--- src/rtl/sprite_layer_scheduler.sv ---
`default_nettype none
// ============================================================================
// Module      : sprite_layer_scheduler
// Description : Resolves one screen pixel from NREQ overlapping sprite layers
//               that share a single 16-entry palette. Layers are scanned in
//               fixed priority order (layer 0 first). Each covering layer's
//               palette index is presented to the palette, and the returned
//               colour is checked against the transparency key. The first
//               opaque colour wins. If no layer is opaque, BG_RGB is used.
// Build macro : PALETTE_PIPE_EN
//               Defined   - the palette is registered, so each valid layer
//                           takes two scan cycles (drive, then compare).
//               Undefined - the palette is combinational, so each layer
//                           takes one scan cycle.
// Ports       : Clk, Reset_n        clock, synchronous active-low reset
//               start               request a scan (ignored while busy)
//               layer_vld/layer_idx per-layer cover flag / palette index,
//                                   captured when a start is accepted
//               busy                scan in progress
//               pal_index/pal_rgb   shared palette address / returned colour
//               rgb_out/rgb_valid   resolved colour / one-cycle update pulse
//               hit/hit_layer       opaque layer found / its layer number
// Revision    : 1.0 - initial release
// ============================================================================
module sprite_layer_scheduler #(
    parameter int          NREQ       = 4,
    parameter int          IDX_W      = 4,
    parameter logic [11:0] TRANSP_RGB = 12'hF1F,
    parameter logic [11:0] BG_RGB     = 12'h000
) (
    input  logic                     Clk,
    input  logic                     Reset_n,
    input  logic                     start,
    input  logic [NREQ-1:0]          layer_vld,
    input  logic [NREQ*IDX_W-1:0]    layer_idx,
    output logic                     busy,
    output logic [IDX_W-1:0]         pal_index,
    input  logic [11:0]              pal_rgb,
    output logic [11:0]              rgb_out,
    output logic                     rgb_valid,
    output logic                     hit,
    output logic [$clog2(NREQ)-1:0]  hit_layer
);

    localparam int PTR_W = $clog2(NREQ);
    localparam logic [PTR_W-1:0] c_LAST = PTR_W'(NREQ - 1);

    typedef enum logic [1:0] {
        IDLE = 2'd0,
        SCAN = 2'd1,
        DONE = 2'd2
    } state_t;

    state_t                  r_state;
    state_t                  w_state_nxt;
    logic [PTR_W-1:0]        r_ptr;
    logic [PTR_W-1:0]        w_ptr_nxt;
    logic [NREQ-1:0]         r_vld;
    logic [NREQ*IDX_W-1:0]   r_idx;
    logic [IDX_W-1:0]        r_pal_hold;
    logic [IDX_W-1:0]        w_idx_arr [NREQ];

    logic w_accept;
    logic w_cur_vld;
    logic w_cmp;        // current layer's palette colour is valid this cycle
    logic w_stall;      // waiting on a registered palette for the current layer
    logic w_opaque;
    logic w_hit_commit;
    logic w_miss_commit;

    genvar k;
    generate
        for (k = 0; k < NREQ; k++) begin : g_idx_unpack
            assign w_idx_arr[k] = r_idx[k*IDX_W +: IDX_W];
        end
    endgenerate

    // Start is honoured in both IDLE and DONE so scans can run back to back.
    assign w_accept  = start && (r_state != SCAN);
    assign w_cur_vld = r_vld[r_ptr];
    assign w_opaque  = (pal_rgb != TRANSP_RGB);

`ifdef PALETTE_PIPE_EN
    // Phase 0 presents the index; phase 1 compares the registered palette
    // output for that same index.
    logic r_phase;

    always_ff @(posedge Clk) begin
        if (!Reset_n) begin
            r_phase <= 1'b0;
        end else begin
            r_phase <= (r_state == SCAN) && w_cur_vld && !r_phase;
        end
    end

    assign w_cmp   = (r_state == SCAN) && w_cur_vld && r_phase;
    assign w_stall = (r_state == SCAN) && w_cur_vld && !r_phase;
`else
    assign w_cmp   = (r_state == SCAN) && w_cur_vld;
    assign w_stall = 1'b0;
`endif

    assign w_hit_commit  = w_cmp && w_opaque;
    assign w_miss_commit = (r_state == SCAN) && !w_stall && !w_hit_commit
                           && (r_ptr == c_LAST);

    always_comb begin
        w_state_nxt = r_state;
        w_ptr_nxt   = r_ptr;
        unique case (r_state)
            IDLE: begin
                if (start) begin
                    w_state_nxt = SCAN;
                    w_ptr_nxt   = '0;
                end
            end
            SCAN: begin
                if (w_stall) begin
                    w_state_nxt = SCAN;
                end else if (w_hit_commit || w_miss_commit) begin
                    w_state_nxt = DONE;
                end else begin
                    w_ptr_nxt = r_ptr + PTR_W'(1);
                end
            end
            DONE: begin
                if (start) begin
                    w_state_nxt = SCAN;
                    w_ptr_nxt   = '0;
                end else begin
                    w_state_nxt = IDLE;
                end
            end
            default: begin
                w_state_nxt = IDLE;
                w_ptr_nxt   = '0;
            end
        endcase
    end

    always_ff @(posedge Clk) begin
        if (!Reset_n) begin
            r_state    <= IDLE;
            r_ptr      <= '0;
            r_vld      <= '0;
            r_idx      <= '0;
            r_pal_hold <= '0;
            rgb_out    <= '0;
            hit        <= 1'b0;
            hit_layer  <= '0;
        end else begin
            r_state    <= w_state_nxt;
            r_ptr      <= w_ptr_nxt;
            r_pal_hold <= pal_index;
            if (w_accept) begin
                r_vld <= layer_vld;
                r_idx <= layer_idx;
            end
            if (w_hit_commit) begin
                rgb_out   <= pal_rgb;
                hit       <= 1'b1;
                hit_layer <= r_ptr;
            end else if (w_miss_commit) begin
                rgb_out   <= BG_RGB;
                hit       <= 1'b0;
                hit_layer <= '0;
            end
        end
    end

    // The index is live only while a covering layer is being looked up;
    // otherwise the last driven value is held so the palette stays quiet.
    assign pal_index = ((r_state == SCAN) && w_cur_vld) ? w_idx_arr[r_ptr] : r_pal_hold;
    assign busy      = (r_state == SCAN);
    assign rgb_valid = (r_state == DONE);

endmodule
`default_nettype wire

--- config.mk ---
export PLATFORM = asap7
export DESIGN_NAME = sprite_layer_scheduler
export DESIGN_NICKNAME = d
export VERILOG_FILES = /design/src/rtl/sprite_layer_scheduler.sv
export SDC_FILE = /design/constraint.sdc
export NUM_CORES = 1
export LEC_CHECK = 0
export ABC_AREA = 1
export BUFFER_PORTS_ARGS = -buffer_cell BUFx2_ASAP7_75t_R
export CORE_ASPECT_RATIO = 2
export CORE_MARGIN = 2.5
export CORE_UTILIZATION = 59
export CORNER = TC
export CTS_CLUSTER_DIAMETER = 25
export DETAILED_ROUTE_END_ITERATION = 12
export HOLD_SLACK_MARGIN = 3.0
export PLACE_DENSITY = 0.87
export SYNTH_ARGS = -nofsm -noshare
export SYNTH_HDL_FRONTEND = slang
export SYNTH_SLANG_ARGS = --single-unit
--- constraint.sdc ---
# times in ps, capacitances in fF
create_clock -name Clk -period 575 [get_ports Clk]
set_input_delay 28.75 -clock Clk [delete_from_list [all_inputs] [get_ports Clk]]
set_output_delay 28.75 -clock Clk [all_outputs]
set_load 1 [all_outputs]
# Word level (Yosys, flattened, before mapping)
# Index checks and enable logic that the tools add are counted.
dict set report classes {
  n_addsub 1
  mul 0
  div_mod_pow 0
  magnitude_cmp 2
  eq_ne 9
  shifts 0
  n_mux 19
  n_bitwise 1
  n_reduce_logical 12
}
# operator count
set ops {}
lappend ops {{$mux 12} 2}
lappend ops {{$mux 2} 6}
lappend ops {{$mux 4} 3}
lappend ops {{$ne 12x12->1 const B} 1}
lappend ops {{$bmux 4 s2} 1}
lappend ops {{$ne 2x1->1 const B} 3}
lappend ops {{$pmux 2 s3} 1}
lappend ops {{$logic_and 1x1->1} 5}
lappend ops {{$eq 2x2->1 const B} 2}
lappend ops {{$mux 1} 4}
lappend ops {{$ne 2x2->1 const B} 2}
lappend ops {{$pmux 2 s2} 1}
lappend ops {{$reduce_and 2->1} 2}
lappend ops {{$ge 3x3->1 const B} 1}
lappend ops {{$lt 2x3->1 const B} 1}
lappend ops {{$not 2->3} 1}
lappend ops {{$add 2x1->2 const B} 1}
lappend ops {{$bmux 1 s2} 1}
lappend ops {{$eq 2x1->1 const B} 1}
lappend ops {{$logic_not 2->1} 1}
lappend ops {{$reduce_bool 2->1} 1}
lappend ops {{$reduce_or 2->1} 1}
lappend ops {{$logic_not 1->1} 1}
lappend ops {{$logic_or 1x1->1} 1}
dict set report word_totals {
  regBits 43
  latchBits 0
  ram_bits 0
  rom_bits 0
  word_cells 52
  mem_count 0
}

# Longest topological paths before layout
# Gate-level depths: netlist of the first run.
dict set report depth {
  word_depth 10
  mapped_depth 10
  ltp_nobuf 8
}

# Worst setup path after synthesis of the first run
# No wires, ideal clock.
dict set report synth_timing {
  kind {reg2reg}
  start {register r_ptr[0]}
  end {register hit_layer[0]}
  setup_ps 21.4
  t_arrival_ps 255.4
  setup_slack_ps 298.1
  path_stages_with_launch 10
  n_path_buf 2
  path_cell_list {DFFHQNx1 BUFx6f INVx4 NOR2x1 OAI21x1 AOI21x1 AOI21x1 BUFx6f NAND2x1 AOI21x1}
}
dict set report synth_between {
  elab_chain_len 8
  elab_cells_between_ends 10
  classes_between {eq/ne: 1; mux: 3; reduce/logical: 6}
}
# element line_no
set synth_lines {}
lappend synth_lines {{from (decl)} 56} ;# logic [PTR_W-1:0] r_ptr;
lappend synth_lines {{from (signal assigned)} 153} ;# r_ptr <= w_ptr_nxt;
lappend synth_lines {{$bmux 1 s2} 80} ;# assign w_cur_vld = r_vld[r_ptr];
lappend synth_lines {{$mux 1 (not written as such)} 80}
lappend synth_lines {{$logic_and 1x1->1} 99} ;# assign w_cmp = (r_state == SCAN) && w_cur_vld;
lappend synth_lines {{$logic_and 1x1->1} 103} ;# assign w_hit_commit = w_cmp && w_opaque;
lappend synth_lines {{$logic_not 1->1} 104} ;# assign w_miss_commit = (r_state == SCAN) && !w_stall && !w_hit_commit
lappend synth_lines {{$logic_and 1x1->1} 104}
lappend synth_lines {{$logic_and 1x1->1} 105} ;# && (r_ptr == c_LAST);
lappend synth_lines {{$reduce_bool 2->1 (no line)} -}
lappend synth_lines {{to (signal assigned)} 162} ;# hit_layer <= r_ptr;
lappend synth_lines {{to (decl)} 42} ;# output logic [$clog2(NREQ)-1:0] hit_layer
# Parallel ways exist; a longest one is shown, timed or not. The select of a mux whose other input is x is not followed.
# A chain may end at the register's enable or synchronous reset.

# Worst setup path after layout of the first run
dict set report layout_timing {
  start {register r_ptr[0]}
  end {output pal_index[3]}
}
dict set report layout_between {
  elab_chain_len 5
  elab_cells_between_ends 8
  classes_between {mux: 6; bitwise: 1; reduce/logical: 1}
}
# element line_no
set layout_lines {}
lappend layout_lines {{$not 2->3 (not written as such)} 173} ;# assign pal_index = ((r_state == SCAN) && w_cur_vld) ? w_idx_arr[r_ptr] : r_pal_hold;
lappend layout_lines {{$bmux 4 s2} 173}
lappend layout_lines {{$mux 4 (not written as such) (2 in series)} 173}
lappend layout_lines {{$mux 4 (*)} 173}
lappend layout_lines {{to (decl)} 37} ;# output logic [IDX_W-1:0] pal_index,
# Mark *: on every way between the ends. The rest lies on a longest branch, timed or not. The select of a mux whose other input is x is not followed.

==> results.md, run 1 <==
* Status: finished, final reports clean
* CP peak stage delay at 115 ps
* Most common cell after layout, fill and taps aside: BUFx2
* Most common cell on crit path: NAND2x1
* CP arrival at 364 ps
* Post-Syn Nets at 283
* CP endpoint kind: primary output
* Worst min-delay path category: in2reg
* P_sw at 50.1 µW
* Static Leakage at 33.1 nW
* WHS at 7.71 ps
* Area Overhead vs Synth at 25.7%
* Starting DRT DRC Count at 36
* Synth Register Bits at 43
* Max-cap violations at 0
* Critical Path Source Type: register
* Cell Int Power at 130 µW
* WL/cell at 1.62 µm
* Reg-to-reg endpoint: rgb_out[10]
* Period minus WS final at 392 ps
* Combinational share of power at 20.3%
* Chip width at 10.1 µm
* Share of the synthesized area in the top cell type at 40.4%
* Sequential power share at 55.0%
* Die H at 15.3 µm
* Pwr dens at 4610 nW/µm²
* Sw Ratio at 27.8%
* Crit path launch: r_ptr[0]
* Number of library cell types mapped by synthesis at 20
* Vias at 2197
* Layout Cell Area excl Fill at 39.0 µm²
* Gate Count Post-Synth at 248
* Total CTS buffers at 5
* CTS tree: built
* Skew final at 4.98 ps
* Worst Hold Launch: start
* Final Cycle Share at 68.2%
* Cell taking the most area after synthesis: DFFHQNx1
* Reg2reg setup slack at 193 ps
* Worst-skew pair later-pin latency at 55 ps
* Syn avg cell area at 0.125 µm²
* Sum Neg Setup Slack at 0 ps
* Final Max Slew Viols at 0
* Core area at 50.7 µm²
* Post-synthesis sequential area ratio at 40.4%
* H-tree levels at 2
* Drc violations at 0
* Synth Cell Area at 31.1 µm²
* PnR Total Power at 180 µW
* # setup viols final at 0
* Synth top area cells: DFFHQNx1 40%, NAND2x1 18%, AOI21x1 7.5%
* Peak VDD IR at 2.67 mV
* Diode count at 0
* Fraction of layout cells with a size suffix above 1 at 39.1%
* Most frequent cells in the layout: 93 x BUFx2, 65 x NAND2x1, 43 x DFFHQNx1
* Fmax at 2.55 GHz
* Row cnt at 37
* RSZ-0062 raised after global routing: false
* CP Cell Sequence: INVx4 -> NAND2x1 -> NAND2x1 -> AOI21x1 -> NOR2x1 -> AO21x1 -> BUFx2
* Final hold violations at 0
* FF-to-FF Start: r_ptr[0]
* Post-DP Area at 36.0 µm²
* Total track usage at 5.31%
* Crit Path Category: reg2out
* Total Routed Length at 656 µm
* Max Buffers Root-to-Sink at 2
* Die Area at 155 µm²
* Final worst slack at 183 ps
* Slowest cell on crit path: DFFHQNx1
* # IOs at 56
* Place WS at 203 ps
* Hold path cells at 3
* Critical path fanouts, max at 16
* First-pass GRT wire length at 1050 µm
* Least-Margin Pin Slew at 214 ps
* Nets at 364
* IO buf count at 55
* Fillers at 275
* Drt pass-1 iters at 4
* Initial core utilization at 61.3%
* Synth warnings at 1
* CTS clk-pin slew, worst paths at 38 ps
* Remaining antenna violation count at 0
* Total global routing overflow at 0
* Max-Slew Margin vs Limit at 33.3%
* Root buffer cell: BUFx2
* Vias in the first global route at 2268
* End of the worst hold path: r_state[0]
* CP Data Required Time at 546 ps
* Worst reg2reg path depth at 7
* Final Wtd Congestion at 0.467
* Detailed placement HPWL at 510 µm
* Clock Sinks at 43
* Largest net degree at the start of global routing at 41
* Clock share of power at 24.7%
* DR vias/cell at 5.44
[state kept, by name (all words and copies together) (netlist names)]
signal	cells
r_idx	16
hit	1
rgb_out	12
r_pal_hold	4
r_ptr	2
r_vld	4
hit_layer	2
r_state	2
[metal layers]
layer	vias up	GRT usage (%)	wire length, µm
M1	957	-	-
M2	1130	8.53	205
M3	77	11.8	351
M4	33	2.80	56
M5	0	2.53	41
M6	0	0	0
M7	-	0	0
[critical path, delay by kind of cell, from the launching register on]
kind / cells / cell delay, ps
buffers and inverters: 2 / 62
AND/OR/NAND/NOR: 3 / 55
AO/OA/AOI/OAI: 2 / 74
flip-flops: 1 / 115
[what timing repair did]
item	4_1_cts	5_1_grt
hold buffers	32	0
gates resized for setup	0	0
setup buffers	0	0
endpoints found under the hold margin	32	0
[worst max-delay path by stage]
stage,endpoint,slack [ps],depth (start not counted)
floorplan,hit_layer[0],298,9
global route,pal_index[3],162,7
finish,pal_index[3],183,7
global placement,rgb_out[6],210,7
detailed placement,rgb_out[8],203,7
CTS,pal_index[3],180,7
[metrics by stage]
step                      cells  utilization (%)
after floorplan             248                -
after global routing        404             77.0
after CTS                   404             77.0
after detailed placement    364             71.1
final                       404             77.0
after global placement      364             71.1
[synthesized netlist by cell type (all sizes together)]
library cell / instances
NAND2: 65
OAI21: 6
AOI211: 1
OA211: 20
AND3: 2
DFFHQN: 43
BUF: 14
OA21: 3
NAND3: 3
AOI21: 20
AO21: 20
AND2: 6
NOR2: 15
INV: 30
[power by group through the flow]
stage	clock (mW)	sequential [mW]	combinational, mW
2_1_floorplan	0	0.102	0.0269
3_3_place_gp	0	0.103	0.0325
3_5_place_dp	0	0.103	0.0327
4_1_cts	0.0449	0.0990	0.0365
5_1_grt	0.0474	0.0993	0.0383
6_report	0.0445	0.0989	0.0364
[cell type report]
class	count	area [µm²]	area share, %
Multi-Input combinational cell	161	15.8	40.6
Sequential cell	43	12.5	32.1
Inverter	30	1.41	3.62
Timing Repair Buffer	88	6.43	16.5
Tap cell	74	2.16	5.53
Clock buffer	8	0.671	1.72
[cell families (layout without fill, tap and decap cells)]
family	after synthesis	after routing	share of synthesized area, %
AOI/OAI and AO/OA	70	70	24.4
buffers and inverters	44	126	8.68
DFF	43	43	40.4
and+or+nand+nor	91	91	26.5
(Power assumes the default switching activity.)
==> inputs of run 2 (changes only) <==
CORE_UTILIZATION = 54   (was 59)
PLACE_DENSITY = 0.81   (was 0.87)
clock period = 366 ps   (was 575 ps; I/O delays follow)
==> results.md, run 2 (synthesized netlist as in run 1, its figures left out) <==
* Status: finished, final reports clean (unchanged)
* Skew final at 5.11 ps (was 4.98 ps)
* Largest net degree at the start of global routing at 41 (unchanged)
* Largest register FFs at 16 (unchanged)
* Fmax at 2.95 GHz
* RSZ-0062 raised after global routing: false (unchanged)
* H-tree levels at 2 (unchanged)
* M4 Use GR at 2.83% (was 2.80%)
* Diode count at 0 (unchanged)
* First-pass GRT wire length at 1090 µm (was 1050 µm)
* Post-CTS setup buffer count at 0 (unchanged)
* Pwr dens at 6960 nW/µm² (was 4610 nW/µm²)
* Combinational share of power at 22.2% (was 20.3%)
* Max-cap violations at 0 (unchanged)
* CP Data Required Time at 348 ps (was 546 ps)
* Layout Cell Area excl Fill at 41.6 µm² (was 39.0 µm²)
* Remaining antenna violation count at 0 (unchanged)
* Most common cell after layout, fill and taps aside: BUFx2 (unchanged)
* Least-Margin Pin Slew at 215 ps (was 214 ps)
* Slowest cell on crit path: DFFHQNx1 (unchanged)
* CTS clk-pin slew, worst paths at 38 ps (about the same)
* CTS tree: built (unchanged)
* Most used routing layer: M3 (unchanged)
* Cell Int Power at 208 µW (was 130 µW)
* Fillers at 274 (was 275)
* Total Routed Length at 697 µm (was 656 µm)
* Storage cell area at 12.6 µm² (was 12.5 µm²)
* Area Overhead vs Synth at 33.7% (was 25.7%)
* Final Max Slew Viols at 0 (unchanged)
* Core area at 54.3 µm² (was 50.7 µm²)
* Grt M2 use at 8.08% (was 8.53%)
* Nets at 397 (was 364)
* Vias at 2422 (was 2197)
* Crit Path Category: reg2out (unchanged)
* FF-to-FF Start: r_ptr[0] (unchanged)
* Row cnt at 38 (was 37)
* Total track usage at 5.12% (was 5.31%)
* Largest regs: r_idx: 16 flops, rgb_out: 12 flops (unchanged)
* Chip width at 10.4 µm (was 10.1 µm)
* Crit path launch: r_ptr[1] (was r_ptr[0])
* Post-DP Area at 36.3 µm² (was 36.0 µm²)
* # IOs at 56 (unchanged)
* Hold path cells at 3 (unchanged)
* Vias in the first global route at 2374 (was 2268)
* Final core utilization at 76.5% (was 77.0%)
* Reg-to-reg endpoint: rgb_out[2] (was rgb_out[10])
* Worst min-delay path category: in2reg (unchanged)
* Worst Hold Launch: layer_vld[2] (was start)
* Worst Setup EP: pal_index[3] (unchanged)
* CP Cell Sequence: INVx1 -> AO21x1 -> AO21x1 -> NAND2x1 -> AO21x1 -> BUFx2 (was INVx4 -> NAND2x1 -> NAND2x1 -> AOI21x1 -> NOR2x1 -> AO21x1 -> BUFx2)
* Final Wtd Congestion at 0.472 (was 0.467)
* Reg2reg setup slack at 48 ps (was 193 ps)
* Period minus WS final at 338 ps
* Sum Neg Setup Slack at 0 ps (unchanged)
* Reg with most FFs: r_idx (unchanged)
* Total global routing overflow at 0 (unchanged)
* IO buf count at 55 (unchanged)
* Worst-skew pair later-pin latency at 55 ps (about the same)
* Static Leakage at 35.6 nW (was 33.1 nW)
* P_sw at 80.6 µW (was 50.1 µW)
* Max Buffers Root-to-Sink at 2 (unchanged)
* WL/cell at 1.59 µm (was 1.62 µm)
* Final Cycle Share at 92.5%
* Die H at 15.7 µm (was 15.3 µm)
* Initial core utilization at 57.2% (was 61.3%)
* Peak VDD IR at 3.88 mV (was 2.67 mV)
* Final hold violations at 0 (unchanged)
* Critical path fanouts, max at 10 (was 16)
* DR vias/cell at 5.52 (was 5.44)
* Die Area at 163 µm² (was 155 µm²)
* Detailed placement HPWL at 507 µm (was 510 µm)
* Sw Ratio at 27.9% (was 27.8%)
* Fraction of layout cells with a size suffix above 1 at 44.9% (was 39.1%)
* CP peak stage delay at 88 ps (was 115 ps)
* Most frequent cells in the layout: 124 x BUFx2, 65 x NAND2x1, 42 x DFFHQNx1 (was 93 x BUFx2, 65 x NAND2x1, 43 x DFFHQNx1)
* Starting DRT DRC Count at 33 (was 36)
* M3 Usage GRT at 11.6% (was 11.8%)
* Drc violations at 0 (unchanged)
* Most common cell on crit path: AO21x1 (was NAND2x1)
* CP endpoint kind: primary output (unchanged)
* Worst reg2reg path depth at 8 (was 7)
* Critical Path Source Type: register (unchanged)
* Max-Slew Margin vs Limit at 32.7% (was 33.3%)
* CP arrival at 320 ps (was 364 ps)
* Total CTS buffers at 5 (unchanged)
* Root buffer cell: BUFx2 (unchanged)
* Sequential power share at 53.6% (was 55.0%)
* Multi-input logic area at 15.8 µm² (unchanged)
* # setup viols final at 0 (unchanged)
* Drt pass-1 iters at 4 (unchanged)
* Clock Sinks at 43 (unchanged)
* Clock share of power at 24.2% (was 24.7%)
==> run 2: per-stage QoR <==
stage | hold WS, ps | worst slack (ps) | std cells | power, mW
2_1_floorplan | 28.1 | 89.1 | 248 | 0.202
3_3_place_gp | 48.5 | 38.4 | 368 | 0.213
3_5_place_dp | 48.9 | 33.8 | 368 | 0.214
4_1_cts | 3.76 | 8.20 | 421 | 0.286
5_1_grt | 3.15 | 7.73 | 439 | 0.297
6_report | 7.87 | 27.6 | 439 | 0.289
==> run 2: layer usage <==
metal	share of wire (%)	wire length [µm]
M2	31	215
M3	55	385
M4	9.3	65
M5	4.4	31
M6	0	0
M7	0	0
==> run 2: worst min-delay path by stage <==
stage / to / slack (ps)
3_5_place_dp: rgb_out[5] / 49
4_1_cts: r_idx[9] / 4
2_1_floorplan: rgb_out[0] / 28
6_report: r_vld[2] / 8
5_1_grt: r_vld[2] / 3
3_3_place_gp: rgb_out[7] / 49
==> run 2: cell type report <==
type,instances,area share (%)
multi-input cells,161,38.1
well taps,76,5.33
repair buffers,121,21.3
inverters,30,3.40
flip-flops and latches,43,30.2
clock buffers,8,1.61
==> run 2: worst max-delay path, delay by kind of cell (launching register included) <==
| kind | cells | cell delay, ps |
|---|---|---|
| AND/OR/NAND/NOR | 1 | 12 |
| flip-flops | 1 | 88 |
| AO/OA/AOI/OAI | 3 | 81 |
| buffers and inverters | 2 | 81 |
==> run 2: repair_timing <==
item,in CTS,in global routing
setup endpoints to repair,0,4
gates resized for setup,0,1
hold endpoints to repair,33,18
hold buffers,45,18
==> run 2: power by group through the flow <==
stage | clock network (mW) | logic (mW) | registers (mW)
global placement | 0 | 0.0520 | 0.161
floorplan | 0 | 0.0423 | 0.160
detailed placement | 0 | 0.0525 | 0.161
CTS | 0.0708 | 0.0607 | 0.155
finish | 0.0701 | 0.0640 | 0.155
global route | 0.0746 | 0.0674 | 0.155
==> inputs of run 3 (changes only) <==
CORE_UTILIZATION = 45   (was 54)
PLACE_DENSITY = 0.7   (was 0.81)
==> results.md, run 3 (synthesized netlist as in run 1, its figures left out) <==
* Status: finished, final reports clean (unchanged)
* Crit Path Category: reg2out (unchanged)
* Worst Hold Launch: pal_rgb[4] (was layer_vld[2])
* IO buf count at 55 (unchanged)
* Largest net degree at the start of global routing at 41 (unchanged)
* Worst min-delay path category: in2reg (unchanged)
* Final Max Slew Viols at 0 (unchanged)
* Drc violations at 0 (unchanged)
* # setup viols final at 0 (unchanged)
* Combinational share of power at 18.9% (was 22.2%)
* PnR Total Power at 317 µW (was 289 µW)
* Final hold violations at 0 (unchanged)
* Period minus WS final at 348 ps (was 338 ps)
* DR vias/cell at 5.32 (was 5.52)
* CP Data Required Time at 348 ps (about the same)
* Reg with most FFs: r_idx (unchanged)
* Most common cell after layout, fill and taps aside: BUFx2 (unchanged)
* P_sw at 83.3 µW (was 80.6 µW)
* First-pass GRT wire length at 1090 µm (about the same)
* Max-cap violations at 0 (unchanged)
* Critical Path Source Type: register (unchanged)
* Most common cell on crit path: NAND2x1 (was AO21x1)
* Total Routed Length at 668 µm (was 697 µm)
* Root buffer cell: BUFx4 (was BUFx2)
* Diode count at 0 (unchanged)
* Total CTS buffers at 5 (unchanged)
* Total track usage at 4.63% (was 5.12%)
* Pwr dens at 7780 nW/µm² (was 6960 nW/µm²)
* Worst reg2reg path depth at 8 (unchanged)
* Vias in the first global route at 2315 (was 2374)
* Least-Margin Pin Slew at 216 ps (was 215 ps)
* Clock share of power at 32.2% (was 24.2%)
* End of the worst hold path: rgb_out[4] (was r_vld[2])
* Hold path cells at 4 (was 3)
* Crit path launch: r_ptr[0] (was r_ptr[1])
* CP Cell Sequence: INVx4 -> NAND2x1 -> NAND2x1 -> AOI21x1 -> NOR2x1 -> AO21x1 -> BUFx2 (was INVx1 -> AO21x1 -> AO21x1 -> NAND2x1 -> AO21x1 -> BUFx2)
* Most frequent cells in the layout: 98 x BUFx2, 65 x NAND2x1, 43 x DFFHQNx1 (was 124 x BUFx2, 65 x NAND2x1, 42 x DFFHQNx1)
* Largest register FFs at 16 (unchanged)
* Final Wtd Congestion at 0.467 (was 0.472)
* RSZ-0062 raised after global routing: false (unchanged)
* CTS tree: built (unchanged)
* # IOs at 56 (unchanged)
* Critical path fanouts, max at 14 (was 10)
* Skew final at 3.34 ps (was 5.11 ps)
* Die H at 16.8 µm (was 15.7 µm)
* Fmax at 2.88 GHz (was 2.95 GHz)
* CTS clk-pin slew, worst paths at 25 ps (was 38 ps)
* Cell Int Power at 234 µW (was 208 µW)
* Detailed placement HPWL at 525 µm (was 507 µm)
* Remaining antenna violation count at 0 (unchanged)
* Initial core utilization at 47.0% (was 57.2%)
* Area Overhead vs Synth at 31.1% (was 33.7%)
* CP peak stage delay at 88 ps (about the same)
* H-tree levels at 2 (unchanged)
* Row cnt at 42 (was 38)
* Post-CTS setup buffer count at 0 (unchanged)
* Peak VDD IR at 5.28 mV (was 3.88 mV)
* Starting DRT DRC Count at 16 (was 33)
* CP arrival at 329 ps (was 320 ps)
* Nets at 377 (was 397)
* Sequential power share at 48.9% (was 53.6%)
* Chip width at 10.9 µm (was 10.4 µm)
* Worst-skew pair later-pin latency at 58 ps (was 55 ps)
* Core area at 66.1 µm² (was 54.3 µm²)
* Sum Neg Setup Slack at 0 ps (unchanged)
* Die Area at 182 µm² (was 163 µm²)
* Sw Ratio at 26.3% (was 27.9%)
* FF-to-FF Start: r_ptr[0] (unchanged)
* Total global routing overflow at 0 (unchanged)
* Reg2reg setup slack at 41 ps (was 48 ps)
* Drt pass-1 iters at 4 (unchanged)
* WL/cell at 1.56 µm (was 1.59 µm)
* Clock Sinks at 43 (unchanged)
* Final Cycle Share at 95.0% (was 92.5%)
* CP endpoint kind: primary output (unchanged)
* Vias at 2273 (was 2422)
* Static Leakage at 35.0 nW (was 35.6 nW)
* Reg-to-reg endpoint: rgb_out[2] (unchanged)
* Fraction of layout cells with a size suffix above 1 at 41.4% (was 44.9%)
* Max Buffers Root-to-Sink at 2 (unchanged)
* Largest regs: r_idx: 16 flops, rgb_out: 12 flops (unchanged)
* Slowest cell on crit path: DFFHQNx1 (unchanged)
* Max-Slew Margin vs Limit at 32.6% (was 32.7%)
==> run 3: cell count changes in the layout (fill, tap and decap cells not counted) <==
cell and change:
BUFx2 -26, BUFx24 +1, BUFx4 +5, BUFx4f -2, DFFHQNx1 +1, DFFHQNx2 -1
INVx3 +2
==> run 3: how the worst max path moves through the flow <==
stage	endpoint	slack [ps]	depth (start not counted)
global route	pal_index[0]	2	7
floorplan	hit_layer[0]	89	9
detailed placement	hit	41	7
global placement	hit	47	7
CTS	pal_index[0]	15	7
finish	pal_index[1]	18	7
==> run 3: through the flow <==
step / hold slack (ps) / instance area, µm² / std cells / setup WS [ps] / utilization [%]
global placement: 49.0 / 36.5 / 376 / 46.8 / 55.2
global route: 3.09 / 40.7 / 427 / 2.01 / 61.6
finish: 3.44 / 40.7 / 427 / 18.3 / 61.6
CTS: 3.21 / 40.7 / 426 / 14.8 / 61.5
floorplan: 28.1 / 31.1 / 248 / 89.1 / -
detailed placement: 49.3 / 36.5 / 376 / 41.1 / 55.2
==> run 3: final cells by class <==
class                           count  area, µm²
Clock buffer                        6      0.948
Clock inverter                      2      0.146
Fill cell                         386       25.4
Inverter                           30       1.41
Multi-Input combinational cell    161       15.8
Sequential cell                    43       12.5
Tap cell                           84       2.45
Timing Repair Buffer              101       7.41
==> run 3: worst max-delay path, delay by kind of cell, from the launching register on <==
family                 cells  cell delay (ps)
AOI/OAI and AO/OA          2               74
buffers and inverters      2               54
DFF                        1               88
and+or+nand+nor            3               53
==> run 3: per-layer routing <==
metal / part of all wire (%) / GRT usage (%) / routed length, µm / vias up
M2: 33 / 7.86 / 218 / 1169
M3: 53 / 10.1 / 355 / 87
M6: 0 / 0 / 0 / 0
M7: 0 / 0 / 0 / -
M4: 8.2 / 2.26 / 55 / 34
M5: 5.7 / 2.21 / 38 / 0
M1: - / - / - / 983
==> run 3: repair_timing <==
item / 4_1_cts / 5_1_grt
endpoints found under the setup margin: 0 / 0
hold endpoints to repair: 33 / 1
resized for setup: 0 / 0
hold buffers: 42 / 1
==> run 3: power groups by stage <==
stage / Combinational (mW) / Sequential [mW] / Clock, mW
2_1_floorplan: 0.0423 / 0.160 / 0
3_3_place_gp: 0.0524 / 0.161 / 0
3_5_place_dp: 0.0528 / 0.161 / 0
4_1_cts: 0.0605 / 0.155 / 0.104
5_1_grt: 0.0637 / 0.156 / 0.107
6_report: 0.0600 / 0.155 / 0.102
